This run uses the IHP SG13G2 PDK with a modified .lib file. The gates' delay, capacitance and power values were changed, so the results differ from those of the original IHP SG13G2. The other PDK files (.lef, .gds, wire RC) are unchanged.

--- config.mk ---
export PLATFORM = ihp-sg13g2
export DESIGN_NAME = serial_subtractor
export DESIGN_NICKNAME = d
export VERILOG_FILES = /design/src/rtl/serial_subtractor_pkg.sv /design/src/rtl/full_subtractor_cell.sv /design/src/rtl/serial_subtractor.sv
export SDC_FILE = /design/constraint.sdc
export NUM_CORES = 1
export LEC_CHECK = 0
export BUFFER_PORTS_ARGS = -buffer_cell sg13g2_buf_4
export CORE_UTILIZATION = 29
export CTS_BUF_LIST = sg13g2_buf_8
export CTS_CLUSTER_SIZE = 5
export DETAILED_ROUTE_END_ITERATION = 8
export GPL_ROUTABILITY_DRIVEN = 0
export HOLD_SLACK_MARGIN = 0.05
export LIB_FILES = /design/modified/sg13g2_stdcell_typ_1p20V_25C.lib
export PLACE_DENSITY_LB_ADDON = 0.12
export SLEW_MARGIN = 20
export SYNTH_ARGS = -nofsm -noshare
export SYNTH_HDL_FRONTEND = slang
export SYNTH_HIERARCHICAL = 1
export SYNTH_SLANG_ARGS = --single-unit
--- constraint.sdc ---
create_clock -name clk -period 0.9 [get_ports clk]
set_input_delay 0 -clock clk [delete_from_list [all_inputs] [get_ports clk]]
set_output_delay 0 -clock clk [all_outputs]
set_load 0.05 [all_outputs]
--- src/rtl/serial_subtractor_pkg.sv ---
// Shared types and helpers for the bit-serial subtractor.
// Optional add mode is enabled by defining SERIAL_SUBTRACTOR_ADD_MODE_EN.
package serial_subtractor_pkg;

    typedef enum logic [1:0] {
        IDLE  = 2'd0,
        SHIFT = 2'd1,
        DONE  = 2'd2
    } state_e;

    localparam int unsigned DEFAULT_N = 4;

    // Smallest r with 2**r >= n; counter width for N shift cycles (0..N-1).
    function automatic int unsigned clog2(input int unsigned n);
        int unsigned r;
        r = 0;
        for (int unsigned i = 0; i < 32; i++) begin
            if ((32'd1 << i) < n) begin
                r = i + 1;
            end
        end
        return r;
    endfunction

endpackage

--- src/rtl/full_subtractor_cell.sv ---
// Combinational 1-bit subtract cell (x - y - bin).
// With SERIAL_SUBTRACTOR_ADD_MODE_EN, op=1 turns it into a full adder (bin acts as carry).
module full_subtractor_cell (
    input  logic x,
    input  logic y,
    input  logic bin,
`ifdef SERIAL_SUBTRACTOR_ADD_MODE_EN
    input  logic op,
`endif
    output logic d,
    output logic bout
);

    always_comb begin
        d    = x ^ y ^ bin;
        bout = (~x & y) | (~(x ^ y) & bin);
`ifdef SERIAL_SUBTRACTOR_ADD_MODE_EN
        if (op) begin
            bout = (x & y) | ((x ^ y) & bin);
        end
`endif
    end

endmodule

--- src/rtl/serial_subtractor.sv ---
// Bit-serial N-bit subtractor: a - b, LSB first, start/done handshake, N+1 cycles per result.
// Defining SERIAL_SUBTRACTOR_ADD_MODE_EN adds an 'op' port (0 = subtract, 1 = add).
module serial_subtractor
    import serial_subtractor_pkg::*;
#(
    parameter int unsigned N = DEFAULT_N
) (
    input  logic         clk,
    input  logic         rst_n,
    input  logic         start,
    input  logic [N-1:0] a,
    input  logic [N-1:0] b,
`ifdef SERIAL_SUBTRACTOR_ADD_MODE_EN
    input  logic         op,
`endif
    output logic         busy,
    output logic         done,
    output logic [N-1:0] diff,
    output logic         borrow_out,
    output logic         overflow
);

    localparam int unsigned CW = clog2(N);

    state_e         state_q, state_d;
    logic [CW-1:0]  cnt_q, cnt_d;
    logic [N-1:0]   a_q, a_d;
    logic [N-1:0]   b_q, b_d;
    logic [N-1:0]   res_q, res_d;
    logic           bw_q, bw_d;
    logic [N-1:0]   diff_q, diff_d;
    logic           bo_q, bo_d;
    logic           ov_q, ov_d;
    logic           op_q, op_d;

    logic           accept;
    logic           last_bit;
    logic           cell_d;
    logic           cell_bout;
    logic           ov_bit;

    assign accept   = start && (state_q != SHIFT);
    assign last_bit = (cnt_q == CW'(N - 1));

    full_subtractor_cell u_cell (
        .x    (a_q[0]),
        .y    (b_q[0]),
        .bin  (bw_q),
`ifdef SERIAL_SUBTRACTOR_ADD_MODE_EN
        .op   (op_q),
`endif
        .d    (cell_d),
        .bout (cell_bout)
    );

    // On the last shift the cell sees the operand MSBs, so overflow needs no extra copies.
`ifdef SERIAL_SUBTRACTOR_ADD_MODE_EN
    assign ov_bit = op_q ? ((a_q[0] == b_q[0]) && (cell_d != a_q[0]))
                         : ((a_q[0] != b_q[0]) && (cell_d != a_q[0]));
    assign op_d   = accept ? op : op_q;
`else
    assign ov_bit = (a_q[0] != b_q[0]) && (cell_d != a_q[0]);
    assign op_d   = 1'b0;
`endif

    // State register
    always_ff @(posedge clk or negedge rst_n) begin
        if (!rst_n) begin
            state_q <= IDLE;
        end else begin
            state_q <= state_d;
        end
    end

    // Next-state logic
    always_comb begin
        state_d = state_q;
        unique case (state_q)
            IDLE:    if (start) state_d = SHIFT;
            SHIFT:   if (last_bit) state_d = DONE;
            DONE:    state_d = start ? SHIFT : IDLE;
            default: state_d = IDLE;
        endcase
    end

    // Outputs
    always_comb begin
        busy       = (state_q == SHIFT);
        done       = (state_q == DONE);
        diff       = diff_q;
        borrow_out = bo_q;
        overflow   = ov_q;
    end

    // Datapath next-state
    always_comb begin
        cnt_d  = cnt_q;
        a_d    = a_q;
        b_d    = b_q;
        res_d  = res_q;
        bw_d   = bw_q;
        diff_d = diff_q;
        bo_d   = bo_q;
        ov_d   = ov_q;
        if (accept) begin
            a_d   = a;
            b_d   = b;
            cnt_d = '0;
            bw_d  = 1'b0;
        end else if (state_q == SHIFT) begin
            a_d   = a_q >> 1;
            b_d   = b_q >> 1;
            res_d = {cell_d, res_q[N-1:1]};
            bw_d  = cell_bout;
            cnt_d = cnt_q + 1'b1;
            if (last_bit) begin
                diff_d = {cell_d, res_q[N-1:1]};
                bo_d   = cell_bout;
                ov_d   = ov_bit;
            end
        end
    end

    always_ff @(posedge clk or negedge rst_n) begin
        if (!rst_n) begin
            cnt_q  <= '0;
            a_q    <= '0;
            b_q    <= '0;
            res_q  <= '0;
            bw_q   <= 1'b0;
            diff_q <= '0;
            bo_q   <= 1'b0;
            ov_q   <= 1'b0;
            op_q   <= 1'b0;
        end else begin
            cnt_q  <= cnt_d;
            a_q    <= a_d;
            b_q    <= b_d;
            res_q  <= res_d;
            bw_q   <= bw_d;
            diff_q <= diff_d;
            bo_q   <= bo_d;
            ov_q   <= ov_d;
            op_q   <= op_d;
        end
    end

endmodule

--- ihp-sg13g2_excerpts/config.mk ---
# Some lines of ihp-sg13g2/config.mk
# A value set with ?= is a default, which the design's own settings replace.
export DONT_USE_CELLS += \
sg13g2_lgcp_1 \
sg13g2_sighold \
sg13g2_slgcp_1 \
sg13g2_dfrbp_2
export CORE_MARGIN ?= 17.5
export PLACE_DENSITY ?= 0.65
export MIN_ROUTING_LAYER    ?= Metal2
export MAX_ROUTING_LAYER    ?= Metal5
--- ihp-sg13g2_excerpts/tech.lef ---
# Some lines of ihp-sg13g2/lef/sg13g2_tech.lef
LAYER Metal1
  TYPE ROUTING ;
  DIRECTION HORIZONTAL ;
  PITCH 0.42 ;
  WIDTH 0.16 ;
END Metal1
LAYER Metal2
  TYPE ROUTING ;
  DIRECTION VERTICAL ;
  PITCH 0.48 ;
  WIDTH 0.20 ;
END Metal2
LAYER Metal3
  TYPE ROUTING ;
  DIRECTION HORIZONTAL ;
  PITCH 0.42 ;
  WIDTH 0.20 ;
END Metal3
LAYER Metal4
  TYPE ROUTING ;
  DIRECTION VERTICAL ;
  PITCH 0.48 ;
  WIDTH 0.20 ;
END Metal4
LAYER Metal5
  TYPE ROUTING ;
  DIRECTION HORIZONTAL ;
  PITCH 0.42 ;
  WIDTH 0.20 ;
END Metal5
# Some lines of ihp-sg13g2/lef/sg13g2_stdcell.lef
SITE CoreSite
  CLASS CORE ;
  SIZE 0.48 BY 3.78 ;
END CoreSite
--- ihp-sg13g2_excerpts/setRC.tcl ---
# Some lines of ihp-sg13g2/setRC.tcl
# Resistance in kohm and capacitance in pF, per um of wire. Final timing uses extracted values instead.
set_layer_rc -layer Metal2 -resistance 2.53519E-03 -capacitance 1.69121E-04
set_layer_rc -layer Metal3 -resistance 1.54329E-03 -capacitance 1.82832E-04
set_layer_rc -layer Metal4 -resistance 6.31424E-04 -capacitance 1.66454E-04
set_layer_rc -layer Metal5 -resistance 6.84051E-04 -capacitance 8.57431E-05
set_wire_rc -signal -resistance 2.07259E-03 -capacitance 1.73072E-04
set_wire_rc -clock -resistance 2.48603E-03 -capacitance 1.44812E-04
--- ihp-sg13g2_excerpts/modified/cells.lib ---
/* Modified .lib (not the original IHP SG13G2 values) */
/* Excerpt of the modified library that the flow read. It holds, for a selection of cell families,
   the type with the most instances after synthesis (run 1). Some cells of the worst setup path
   after layout (run 1) are included. Delay tables are given for some arcs of that path, cut to the
   rows and columns near its slews and loads. The other tables are samples, cut to their first index
   points. Other cells, attributes and tables are omitted. */
/* /design/modified/sg13g2_stdcell_typ_1p20V_25C.lib (modified) */
library (sg13g2_stdcell_typ_1p20V_25C) {
  delay_model : table_lookup;
  capacitive_load_unit (1,pf);
  leakage_power_unit : "1pW";
  time_unit : "1ns";
  voltage_unit : "1V";
  input_threshold_pct_fall : 50;
  input_threshold_pct_rise : 50;
  nom_voltage : 1.2;
  output_threshold_pct_fall : 50;
  output_threshold_pct_rise : 50;
  slew_lower_threshold_pct_fall : 20;
  slew_lower_threshold_pct_rise : 20;
  slew_upper_threshold_pct_fall : 80;
  slew_upper_threshold_pct_rise : 80;
  power_lut_template (POWER_7x7ds1) {
    variable_1 : input_transition_time;
    variable_2 : total_output_net_capacitance;
  }
  lu_table_template (TIMING_DELAY_7x7ds1) {
    variable_1 : input_net_transition;
    variable_2 : total_output_net_capacitance;
  }
  power_lut_template (passive_POWER_7x1ds1) {
    variable_1 : input_transition_time;
  }
  cell (sg13g2_a21oi_1) {
    area : 9.072;
    cell_leakage_power : 111.043;
    pin (Y) {
      direction : "output";
      function : "!((A1*A2)+B1)";
      timing () {
        related_pin : "A1";
        timing_sense : negative_unate;
        timing_type : combinational;
        cell_rise (TIMING_DELAY_7x7ds1) {
          index_1 ("0.0186, 0.0966");
          index_2 ("0.001, 0.0234");
          values ( \
            "0.0295534, 0.112583", \
            "0.0457681, 0.133032" \
          );
        }
      }
    }
    pin (A1) {
      direction : "input";
      capacitance : 0.00310434;
    }
    pin (A2) {
      direction : "input";
      capacitance : 0.00314097;
    }
    pin (B1) {
      direction : "input";
      capacitance : 0.00296464;
    }
  }
  cell (sg13g2_and3_1) {
    area : 12.7008;
    cell_leakage_power : 187.727;
    pin (X) {
      direction : "output";
      function : "(A*B*C)";
      timing () {
        related_pin : "A";
        timing_sense : positive_unate;
        timing_type : combinational;
        cell_rise (TIMING_DELAY_7x7ds1) {
          index_1 ("0.0186, 0.0966");
          index_2 ("0.001, 0.0234");
          values ( \
            "0.0638293, 0.117511", \
            "0.086407, 0.140451" \
          );
        }
      }
    }
    pin (A) {
      direction : "input";
      capacitance : 0.00240893;
    }
    pin (B) {
      direction : "input";
      capacitance : 0.00238869;
    }
    pin (C) {
      direction : "input";
      capacitance : 0.00239636;
    }
  }
  cell (sg13g2_buf_1) {
    area : 7.2576;
    pin (X) {
      direction : "output";
      function : "A";
      timing () {
        related_pin : "A";
        timing_sense : positive_unate;
        timing_type : combinational;
        cell_rise (TIMING_DELAY_7x7ds1) {
          index_1 ("0.0186, 0.0966");
          index_2 ("0.001, 0.0234");
          values ( \
            "0.0452278, 0.104937", \
            "0.0755066, 0.135797" \
          );
        }
      }
    }
    pin (A) {
      direction : "input";
      capacitance : 0.00278397;
    }
  }
  cell (sg13g2_buf_4) {
    area : 14.5152;
    pin (X) {
      direction : "output";
      function : "A";
      timing () {
        related_pin : "A";
        timing_sense : positive_unate;
        timing_type : combinational;
        cell_rise (TIMING_DELAY_7x7ds1) {
          index_1 ("0.0186, 0.0966");
          index_2 ("0.001, 0.0936, 0.156");
          values ( \
            "0.0644851, 0.13329, 0.17335", \
            "0.102431, 0.172312, 0.212164" \
          );
        }
      }
    }
    pin (A) {
      direction : "input";
      capacitance : 0.00455364;
    }
  }
  cell (sg13g2_buf_8) {
    area : 23.5872;
    cell_leakage_power : 630.348;
    pin (X) {
      direction : "output";
      function : "A";
      timing () {
        related_pin : "A";
        timing_sense : positive_unate;
        timing_type : combinational;
        cell_rise (TIMING_DELAY_7x7ds1) {
          index_1 ("0.0186, 0.0966");
          index_2 ("0.001, 0.1872, 0.312");
          values ( \
            "0.0508421, 0.117127, 0.157046", \
            "0.0852474, 0.152602, 0.192386" \
          );
        }
      }
    }
    pin (A) {
      direction : "input";
      capacitance : 0.0105359;
    }
  }
  cell (sg13g2_dfrbpq_1) {
    area : 48.9888;
    cell_leakage_power : 821.931;
    pin (Q) {
      direction : "output";
      function : "IQ";
      timing () {
        related_pin : "CLK";
        timing_sense : non_unate;
        timing_type : rising_edge;
        cell_fall (TIMING_DELAY_7x7ds1) {
          index_1 ("0.0186, 0.0966");
          index_2 ("0.001, 0.0234, 0.039");
          values ( \
            "0.145028, 0.196571, 0.229107", \
            "0.18038, 0.232042, 0.264707" \
          );
        }
      }
    }
    pin (CLK) {
      direction : "input";
      capacitance : 0.00296356;
      internal_power () {
        rise_power (passive_POWER_7x1ds1) {
          index_1 ("0.0186, 0.0966, 0.174");
          values ( \
            "0.00607574, 0.00586328, 0.00587779" \
          );
        }
      }
    }
    pin (D) {
      direction : "input";
      capacitance : 0.00151899;
    }
    pin (RESET_B) {
      direction : "input";
      capacitance : 0.00544273;
    }
    ff (IQ,IQN) {
      clear : "RESET_B'";
      clocked_on : "CLK";
      next_state : "D";
    }
  }
  cell (sg13g2_inv_2) {
    area : 7.2576;
    cell_leakage_power : 207.827;
    pin (Y) {
      direction : "output";
      function : "!(A)";
    }
    pin (A) {
      direction : "input";
      capacitance : 0.00754759;
    }
  }
  cell (sg13g2_inv_4) {
    area : 10.8864;
    pin (Y) {
      direction : "output";
      function : "!(A)";
      timing () {
        related_pin : "A";
        timing_sense : negative_unate;
        timing_type : combinational;
        cell_rise (TIMING_DELAY_7x7ds1) {
          index_1 ("0.0966, 0.174");
          index_2 ("0.001, 0.0936");
          values ( \
            "0.0198822, 0.0811674", \
            "0.0243014, 0.102618" \
          );
        }
      }
    }
    pin (A) {
      direction : "input";
      capacitance : 0.0149241;
    }
  }
  cell (sg13g2_mux2_1) {
    area : 18.144;
    cell_leakage_power : 307.924;
    pin (X) {
      direction : "output";
      function : "(!S*A0)+(S*A1)";
      timing () {
        related_pin : "A0";
        timing_sense : positive_unate;
        timing_type : combinational;
        cell_rise (TIMING_DELAY_7x7ds1) {
          index_1 ("0.0186, 0.0966, 0.174");
          index_2 ("0.001, 0.0234, 0.039");
          values ( \
            "0.0505456, 0.0957274, 0.124127", \
            "0.0732667, 0.118661, 0.147123", \
            "0.0887282, 0.134694, 0.163247" \
          );
        }
      }
      internal_power () {
        related_pin : "S";
        rise_power (POWER_7x7ds1) {
          index_1 ("0.0186, 0.0966");
          index_2 ("0.001, 0.0234, 0.039");
          values ( \
            "0.00907677, 0.00945737, 0.00948487", \
            "0.00898543, 0.00934673, 0.00940513" \
          );
        }
      }
    }
    pin (A0) {
      direction : "input";
      capacitance : 0.00255811;
    }
    pin (A1) {
      direction : "input";
      capacitance : 0.00265384;
    }
    pin (S) {
      direction : "input";
      capacitance : 0.00464629;
    }
  }
  cell (sg13g2_nand2_1) {
    area : 7.2576;
    cell_leakage_power : 140.555;
    pin (Y) {
      direction : "output";
      function : "!(A*B)";
    }
    pin (A) {
      direction : "input";
      capacitance : 0.00357855;
    }
    pin (B) {
      direction : "input";
      capacitance : 0.00369287;
    }
  }
  cell (sg13g2_nand2b_2) {
    area : 14.5152;
    pin (Y) {
      direction : "output";
      function : "!(!A_N*B)";
      timing () {
        related_pin : "A_N";
        timing_sense : positive_unate;
        timing_type : combinational;
        cell_fall (TIMING_DELAY_7x7ds1) {
          index_1 ("0.0186, 0.0966");
          index_2 ("0.001, 0.0468");
          values ( \
            "0.0917928, 0.205174", \
            "0.133402, 0.247028" \
          );
        }
      }
    }
    pin (A_N) {
      direction : "input";
      capacitance : 0.0027276;
    }
    pin (B) {
      direction : "input";
      capacitance : 0.00696342;
    }
  }
  cell (sg13g2_nor2b_1) {
    area : 9.072;
    cell_leakage_power : 174.546;
    pin (Y) {
      direction : "output";
      function : "!(A+!B_N)";
      timing () {
        related_pin : "A";
        timing_sense : negative_unate;
        timing_type : combinational;
        cell_rise (TIMING_DELAY_7x7ds1) {
          index_1 ("0.0186, 0.0966, 0.174");
          index_2 ("0.001, 0.0234, 0.039");
          values ( \
            "0.0226061, 0.107576, 0.165284", \
            "0.0372826, 0.13015, 0.187932", \
            "0.0451944, 0.151553, 0.210246" \
          );
        }
      }
    }
    pin (A) {
      direction : "input";
      capacitance : 0.00271884;
    }
    pin (B_N) {
      direction : "input";
      capacitance : 0.00210731;
    }
  }
  cell (sg13g2_o21ai_1) {
    area : 9.072;
    cell_leakage_power : 151.968;
    pin (Y) {
      direction : "output";
      function : "!((A1+A2)*B1)";
      timing () {
        related_pin : "A1";
        timing_sense : negative_unate;
        timing_type : combinational;
        cell_rise (TIMING_DELAY_7x7ds1) {
          index_1 ("0.0186, 0.0966, 0.174");
          index_2 ("0.001, 0.0234, 0.039");
          values ( \
            "0.051468, 0.172193, 0.254858", \
            "0.0734182, 0.197145, 0.280027", \
            "0.0876907, 0.218499, 0.301685" \
          );
        }
      }
      internal_power () {
        related_pin : "B1";
        rise_power (POWER_7x7ds1) {
          index_1 ("0.0186, 0.0966");
          index_2 ("0.001, 0.0234");
          values ( \
            "0.00165709, 0.00215961", \
            "0.00150703, 0.00192866" \
          );
        }
      }
    }
    pin (A1) {
      direction : "input";
      capacitance : 0.00411329;
    }
    pin (A2) {
      direction : "input";
      capacitance : 0.00407553;
    }
    pin (B1) {
      direction : "input";
      capacitance : 0.00391575;
    }
  }
  cell (sg13g2_xnor2_1) {
    area : 14.5152;
    cell_leakage_power : 272.674;
    pin (Y) {
      direction : "output";
      function : "!(A^B)";
      timing () {
        related_pin : "A";
        timing_sense : non_unate;
        timing_type : combinational;
        cell_rise (TIMING_DELAY_7x7ds1) {
          index_1 ("0.0186, 0.0966");
          index_2 ("0.001, 0.0234");
          values ( \
            "0.0451488, 0.154724", \
            "0.0680084, 0.181424" \
          );
        }
      }
    }
    pin (A) {
      direction : "input";
      capacitance : 0.00579044;
    }
    pin (B) {
      direction : "input";
      capacitance : 0.00524096;
    }
  }
}
(results with the modified .lib)
; Cells and area after synthesis (run 1), for the excerpt's cell types
[synth_cells_by_type]
columns = cell, n, total_area_um2
row1 = dfrbpq_1, 22, 1077.8
row2 = mux2_1, 11, 199.6
row3 = o21ai_1, 11, 99.8
row4 = nand2_1, 10, 72.6
row5 = a21oi_1, 9, 81.6
row6 = nor2b_1, 7, 63.5
row7 = buf_8, 2, 47.2
row8 = xnor2_1, 2, 29.0
row9 = buf_1, 2, 14.5
row10 = nand2b_2, 1, 14.5
row11 = and3_1, 1, 12.7
row12 = inv_2, 1, 7.3
row13 = other types (6), 10, 92.5
row14 = total, 89, 1812.6

; Worst setup path after layout (run 1), arc by arc
; Extracted parasitics: loads include the wires, and delays are computed at the effective capacitance, not at the whole load.
[layout_path_start]
kind = reg2out
launch_clk_at_ns = 0.1311
[layout_arcs]
columns = cell, arc, edges, input_wire_delay_ns, in_slew_ns, fanout, output_load_pF, arc_delay_ns, t_out_ns
row1 = dfrbpq_1, CLK->Q, rise->fall, 0.0000, 0.0262, 3, 0.0102, 0.1697, 0.3008
row2 = nand2b_2, A_N->Y, fall->fall, 0.0000, 0.0376, 3, 0.0249, 0.1611, 0.4619
row3 = inv_4, A->Y, fall->rise, 0.0003, 0.1002, 6, 0.0371, 0.0440, 0.5062
row4 = buf_8, A->X, rise->rise, 0.0005, 0.0367, 8, 0.0453, 0.0743, 0.5810
row5 = buf_4, A->X, rise->rise, 0.0010, 0.0321, 5, 0.0239, 0.0880, 0.6700
row6 = buf_1, A->X, rise->rise, 0.0003, 0.0363, 1, 0.0054, 0.0640, 0.7343
row7 = buf_4, A->X, rise->rise, 0.0000, 0.0290, 1, 0.0521, 0.1071, 0.8415
[layout_capture]
arrival_ns = 0.8422
required_time_ns = 0.9000
slack_ns = 0.0578

(results with the modified .lib)
==> results of run 1 <==
==> timing repair <==
action	in CTS	in global routing
setup endpoints to repair	0	1
gates resized for setup	0	1
hold buffers	8	0
setup buffers	0	1
endpoints found under the hold margin	8	0
==> cells by family (layout without fill, tap and decap cells) <==
family | Yosys count | in the layout | share of synthesized area
AND/OR/NAND/NOR | 27 | 27 | 0.1331
buffers and inverters | 7 | 46 | 0.04605
AO/OA/AOI/OAI | 20 | 20 | 0.1001
flip-flops | 22 | 22 | 0.5946
multiplexers | 11 | 11 | 0.1101
XOR/XNOR | 2 | 2 | 0.01602
==> final cells by class <==
class | count | area, um2 | area share
clock buffer | 5 | 117.9 | 0.04969
clock inverter | 2 | 10.89 | 0.004587
multi-input combinational | 60 | 651.4 | 0.2745
sequential | 22 | 1078 | 0.4541
inverter | 2 | 16.33 | 0.006881
timing repair buffer | 37 | 499.0 | 0.2102
==> where the power goes <==
part	internal [mW]	switching, mW
registers	1.05	0.182
clock network	0.356	0.272
logic	0.620	0.711
==> how the worst max path moves through the flow <==
stage                                start              endpoint  slack (ps)  cells past startpoint
floorplan               b_q[0]$_DFFE_PN0P_  overflow$_DFFE_PN0P_         170                      5
global placement          bw_q$_DFFE_PN0P_  overflow$_DFFE_PN0P_         110                      5
detailed placement  state_q[1]$_DFFE_PN0P_  overflow$_DFFE_PN0P_          90                      4
CTS                 state_q[1]$_DFFE_PN0P_                  busy           3                      6
global route        state_q[1]$_DFFE_PN0P_                  busy          -2                      6
finish              state_q[1]$_DFFE_PN0P_                  busy          60                      6
==> state kept, by name, indices dropped and copies added (netlist names) <==
signal      count
res_q           3
borrow_out      1
state_q         2
a_q             4
diff            4
b_q             4
cnt_q           2
bw_q            1
overflow        1
==> cell usage after synthesis <==
cell type / number
a21oi_1: 9
and3_1: 1
buf_1: 2
buf_2: 1
buf_8: 2
dfrbpq_1: 22
inv_1: 1
inv_2: 1
mux2_1: 11
nand2_1: 10
nand2b_1: 4
nand2b_2: 1
nand3_1: 1
nand3b_1: 2
nor2_1: 1
nor2b_1: 7
o21ai_1: 11
xnor2_1: 2
==> worst max-delay path, cell delays in order, from the launching register on <==
cell and delay [ps]:
dfrbpq_1 170, nand2b_2 160, inv_4 40, buf_8 70, buf_4 90, buf_1 60, buf_4 110
==> metrics by stage <==
step           area [um2]  total power, mW  hold slack (ps)  TNS (ps)  utilization
2_1_floorplan        1813            2.160            91.19         0            -
3_3_place_gp         2103            2.549            150.8         0       0.3534
3_5_place_dp         2103            2.558            153.6         0       0.3534
4_1_cts              2362            3.226            52.98         0       0.3970
5_1_grt              2373            3.429            69.49    -2.306       0.3988
6_report             2373            3.197            57.80         0       0.3988
==> metal layers <==
metal   track usage  vias to the layer above  wire (um)
Metal5            0                        -          0
Metal4            0                        0         19
Metal3      0.06293                        2       1482
Metal2      0.07960                      305       1439
Metal1            -                      399          -
==> results.json, run 1 <==
{
  "status": "completed",
  "skew_ps": 1.551,
  "overflow": 0,
  "avgSynthCellArea_um2": 20.37,
  "grt_max_degree": 9,
  "grt_pass1_wl_um": 4888,
  "holdPathEnd": "b_q[1]$_DFFE_PN0P_",
  "io_pins": 19,
  "hold_path_depth": 3,
  "rows": 20,
  "drv_fanout": 0,
  "grtUsageTotal": 0.03520,
  "timing_hold_violations_final": 0,
  "required_ps": 900,
  "place_hpwl_um": 2214,
  "synthToLayoutAreaGrowth_pct": 30.93,
  "setup_ws_ps": 57.81,
  "drtIter0Drc": 13,
  "cts_made_buffers": 5,
  "critical_path_class": "reg2out",
  "max_slew.worst_pin.slew_ps": 230.4,
  "reg2reg_slack_ps": 110,
  "vias": 706,
  "crit_arrival_ps": 840,
  "slew_headroom": 0.9081,
  "netlist_area_mm2": 0.001813,
  "finalSetupViolations": 0,
  "nFillCells": 378,
  "dr.pass1.iters": 2,
  "ctsHtreeMaxLevel": 2,
  "start_util": 0.3046,
  "clkSinkCount": 22,
  "core_mm2": 0.005951,
  "dp_slack_ps": 89.70,
  "placed_cells": 112,
  "drc": 0,
  "post_drt_wl_per_cell_um": 22.98,
  "hold_class": "in2reg",
  "drive_above_1_share": 0.2266,
  "fp.dieW_um": 114.1,
  "synth.top_cell.area_share": 0.5946,
  "cp-start-kind": "register",
  "syn_nets": 100,
  "path_max_fanout": 8,
  "ff2ff_path_depth": 5,
  "drv_cap": 0,
  "fin_nets": 139,
  "instances_no_fill": 128,
  "r2r-end": "overflow$_DFFE_PN0P_",
  "nWellTaps": 0,
  "grt_pass1_vias": 799,
  "yosys-top-cells-area": "dfrbpq_1 (59%), mux2_1 (11%), o21ai_1 (5.5%)",
  "die-height_um": 114.1,
  "ir_drop_mv": 4.393,
  "mostFrequentLayoutCell": "dfrbpq_1",
  "fmax_mhz": 1187,
  "cp-end-kind": "primary output",
  "min_period_ps": 842.2,
  "powerDensity_mw_per_mm2": 1347,
  "routed_wl_um": 2941,
  "synth-seq-area-share": 0.5946,
  "yosysWarnings": 4,
  "clockRootBuffer": "buf_8",
  "syn_inst": 89,
  "p_leak_nw": 345.9,
  "fin_crit_sh": 0.9358,
  "antenna_cells": 0,
  "cts.clk_slew.worst_paths_ps": 30,
  "viasPerCell": 5.516,
  "die_area_mm2": 0.01301,
  "cts_buffer_depth": 2,
  "reg2reg_from": "bw_q$_DFFE_PN0P_",
  "worstHoldStart": "start",
  "ys_seq_elements": 22,
  "clock_latency_ps": 130,
  "slew_violations": 0,
  "port_buffers": 18,
  "synth.distinct_cells": 18,
  "final_cell_mix": "dfrbpq_1 (22), buf_4 (19), o21ai_1 (11), mux2_1 (11), nand2_1 (10)",
  "antenna_found_initial": 0,
  "synth_area_leader_cell": "dfrbpq_1",
  "cts_tree": "built",
  "antenna_left": 0
}
(Power assumes the default switching activity.)
==> run 2, diff against run 1 <==
==> constraint.sdc (replaced) <==
create_clock -name clk -period 1 [get_ports clk]
set_input_delay 0 -clock clk [delete_from_list [all_inputs] [get_ports clk]]
set_output_delay 0 -clock clk [all_outputs]
set_load 0.05 [all_outputs]
(results with the modified .lib)
==> results.json, run 2 (synthesized netlist as in run 1, its figures left out) <==
{
  "routed-wl-metal3_um": 1434,
  "cts_tree": "built",
  "critical_path_class": "reg2out",
  "overflow": 0,
  "cts_setup_buffers": 0,
  "clock_latency_ps": 130,
  "routed_wl_um": 2927,
  "slew_headroom": 0.9030,
  "dpl-instance-area_mm2": 0.002063,
  "busiest_layer": "Metal2",
  "cts_made_buffers": 5,
  "dr_wl_metal4_um": 6,
  "drv_fanout": 0,
  "fp.dieW_um": 114.1,
  "p_leak_nw": 350.1,
  "drive_above_1_share": 0.2047,
  "ir_drop_mv": 8.814,
  "min_period_ps": 876.5,
  "antenna_left": 0,
  "wl_metal2_um": 1486,
  "hold_class": "in2async",
  "slew_violations": 0,
  "fin_nets": 138,
  "antenna_cells": 0,
  "metal4_usage": 0,
  "cp-start-kind": "register",
  "timing_hold_violations_final": 0,
  "die-height_um": 114.1,
  "mostFrequentLayoutCell": "dfrbpq_1",
  "drtIter0Drc": 33,
  "rows": 20,
  "ctsHtreeMaxLevel": 2,
  "clkSinkCount": 22,
  "vias": 708,
  "core_mm2": 0.005951,
  "final_cell_mix": "dfrbpq_1 (22), buf_4 (18), o21ai_1 (11), mux2_1 (11)",
  "skew_ps": 2.138,
  "status": "completed",
  "grt_use_metal2": 0.08404,
  "antenna_found_initial": 0,
  "drv_cap": 0,
  "synthToLayoutAreaGrowth_pct": 29.93,
  "fin_setup_tns_ps": 0,
  "post_drt_wl_per_cell_um": 23.05,
  "dr.pass1.iters": 4,
  "cp-end-kind": "primary output",
  "io_pins": 19,
  "grt_max_degree": 9,
  "clockRootBuffer": "buf_8",
  "start_util": 0.3046,
  "viasPerCell": 5.575,
  "die_area_mm2": 0.01301,
  "path_max_fanout": 8,
  "rsz0062_at_grt": "false",
  "cts.clk_slew.worst_paths_ps": 30,
  "drc": 0,
  "required_ps": 1000,
  "grt_pass1_vias": 790,
  "grt_pass1_wl_um": 4896,
  "cts_buffer_depth": 2,
  "nWellTaps": 0,
  "grtUsageTotal": 0.03552,
  "powerDensity_mw_per_mm2": 1186,
  "finalSetupViolations": 0,
  "use_metal3": 0.06066,
  "crit_arrival_ps": 880,
  "fin_crit_sh": 0.8765,
  "place_hpwl_um": 2146,
  "port_buffers": 18,
  "final_cell_area_mm2": 0.002355,
  "max_slew.worst_pin.slew_ps": 243.2,
  "fmax_mhz": 1141
}
## run 2: metrics by stage
step           hold slack [ps]  utilization  instances  power (mW)  setup WS, ps
2_1_floorplan            91.19            -         89       1.944         268.3
3_3_place_gp             151.5       0.3466        110       2.225         174.1
3_5_place_dp             157.3       0.3466        110       2.229         155.6
4_1_cts                  63.79       0.3957        127       2.841         104.9
5_1_grt                  63.81       0.3957        127       2.999         43.07
6_report                 66.22       0.3957        127       2.793         123.5
## run 2: where the power goes
group | internal (mW) | switching, mW
logic | 0.503 | 0.607
clock network | 0.321 | 0.241
registers | 0.949 | 0.171
## run 2: worst max-delay path, stage by stage, from the launching register on
cell and delay, ps:
dfrbpq_1 170, nand2b_2 160, inv_2 70, buf_2 120, buf_1 110, buf_4 130
## run 2: worst paths after layout
check                      cells after the start  slack, ps              endpoint                    from
setup / recovery                               5        120                  busy  state_q[1]$_DFFE_PN0P_
setup reg to reg                               5        170  overflow$_DFFE_PN0P_      b_q[0]$_DFFE_PN0P_
hold reg to reg                                1        260   diff[0]$_DFFE_PN0P_    res_q[1]$_DFFE_PN0P_
max in group asynchronous                      2        630    b_q[3]$_DFFE_PN0P_                   rst_n
min in group clk                               4         70    b_q[0]$_DFFE_PN0P_                   start
hold / removal                                 1         70    a_q[0]$_DFFE_PN0P_                   rst_n
## run 2: layout make-up
type,instances,area [um2]
inverter,2,12.70
multi-input combinational,60,651.4
clock buffer,5,117.9
sequential,22,1078
fill,373,3596
clock inverter,2,10.89
timing repair buffer,36,484.4
## run 2: what timing repair did
action                    4_1_cts  5_1_grt
gates resized for setup         0        0
hold buffers                   10        0
hold endpoints to repair        8        0
## run 2: per-layer routing
metal | vias up | share of wire
Metal1 | 393 | -
Metal3 | 2 | 0.49
Metal4 | 0 | 0.0020
Metal2 | 313 | 0.51
Metal5 | - | 0
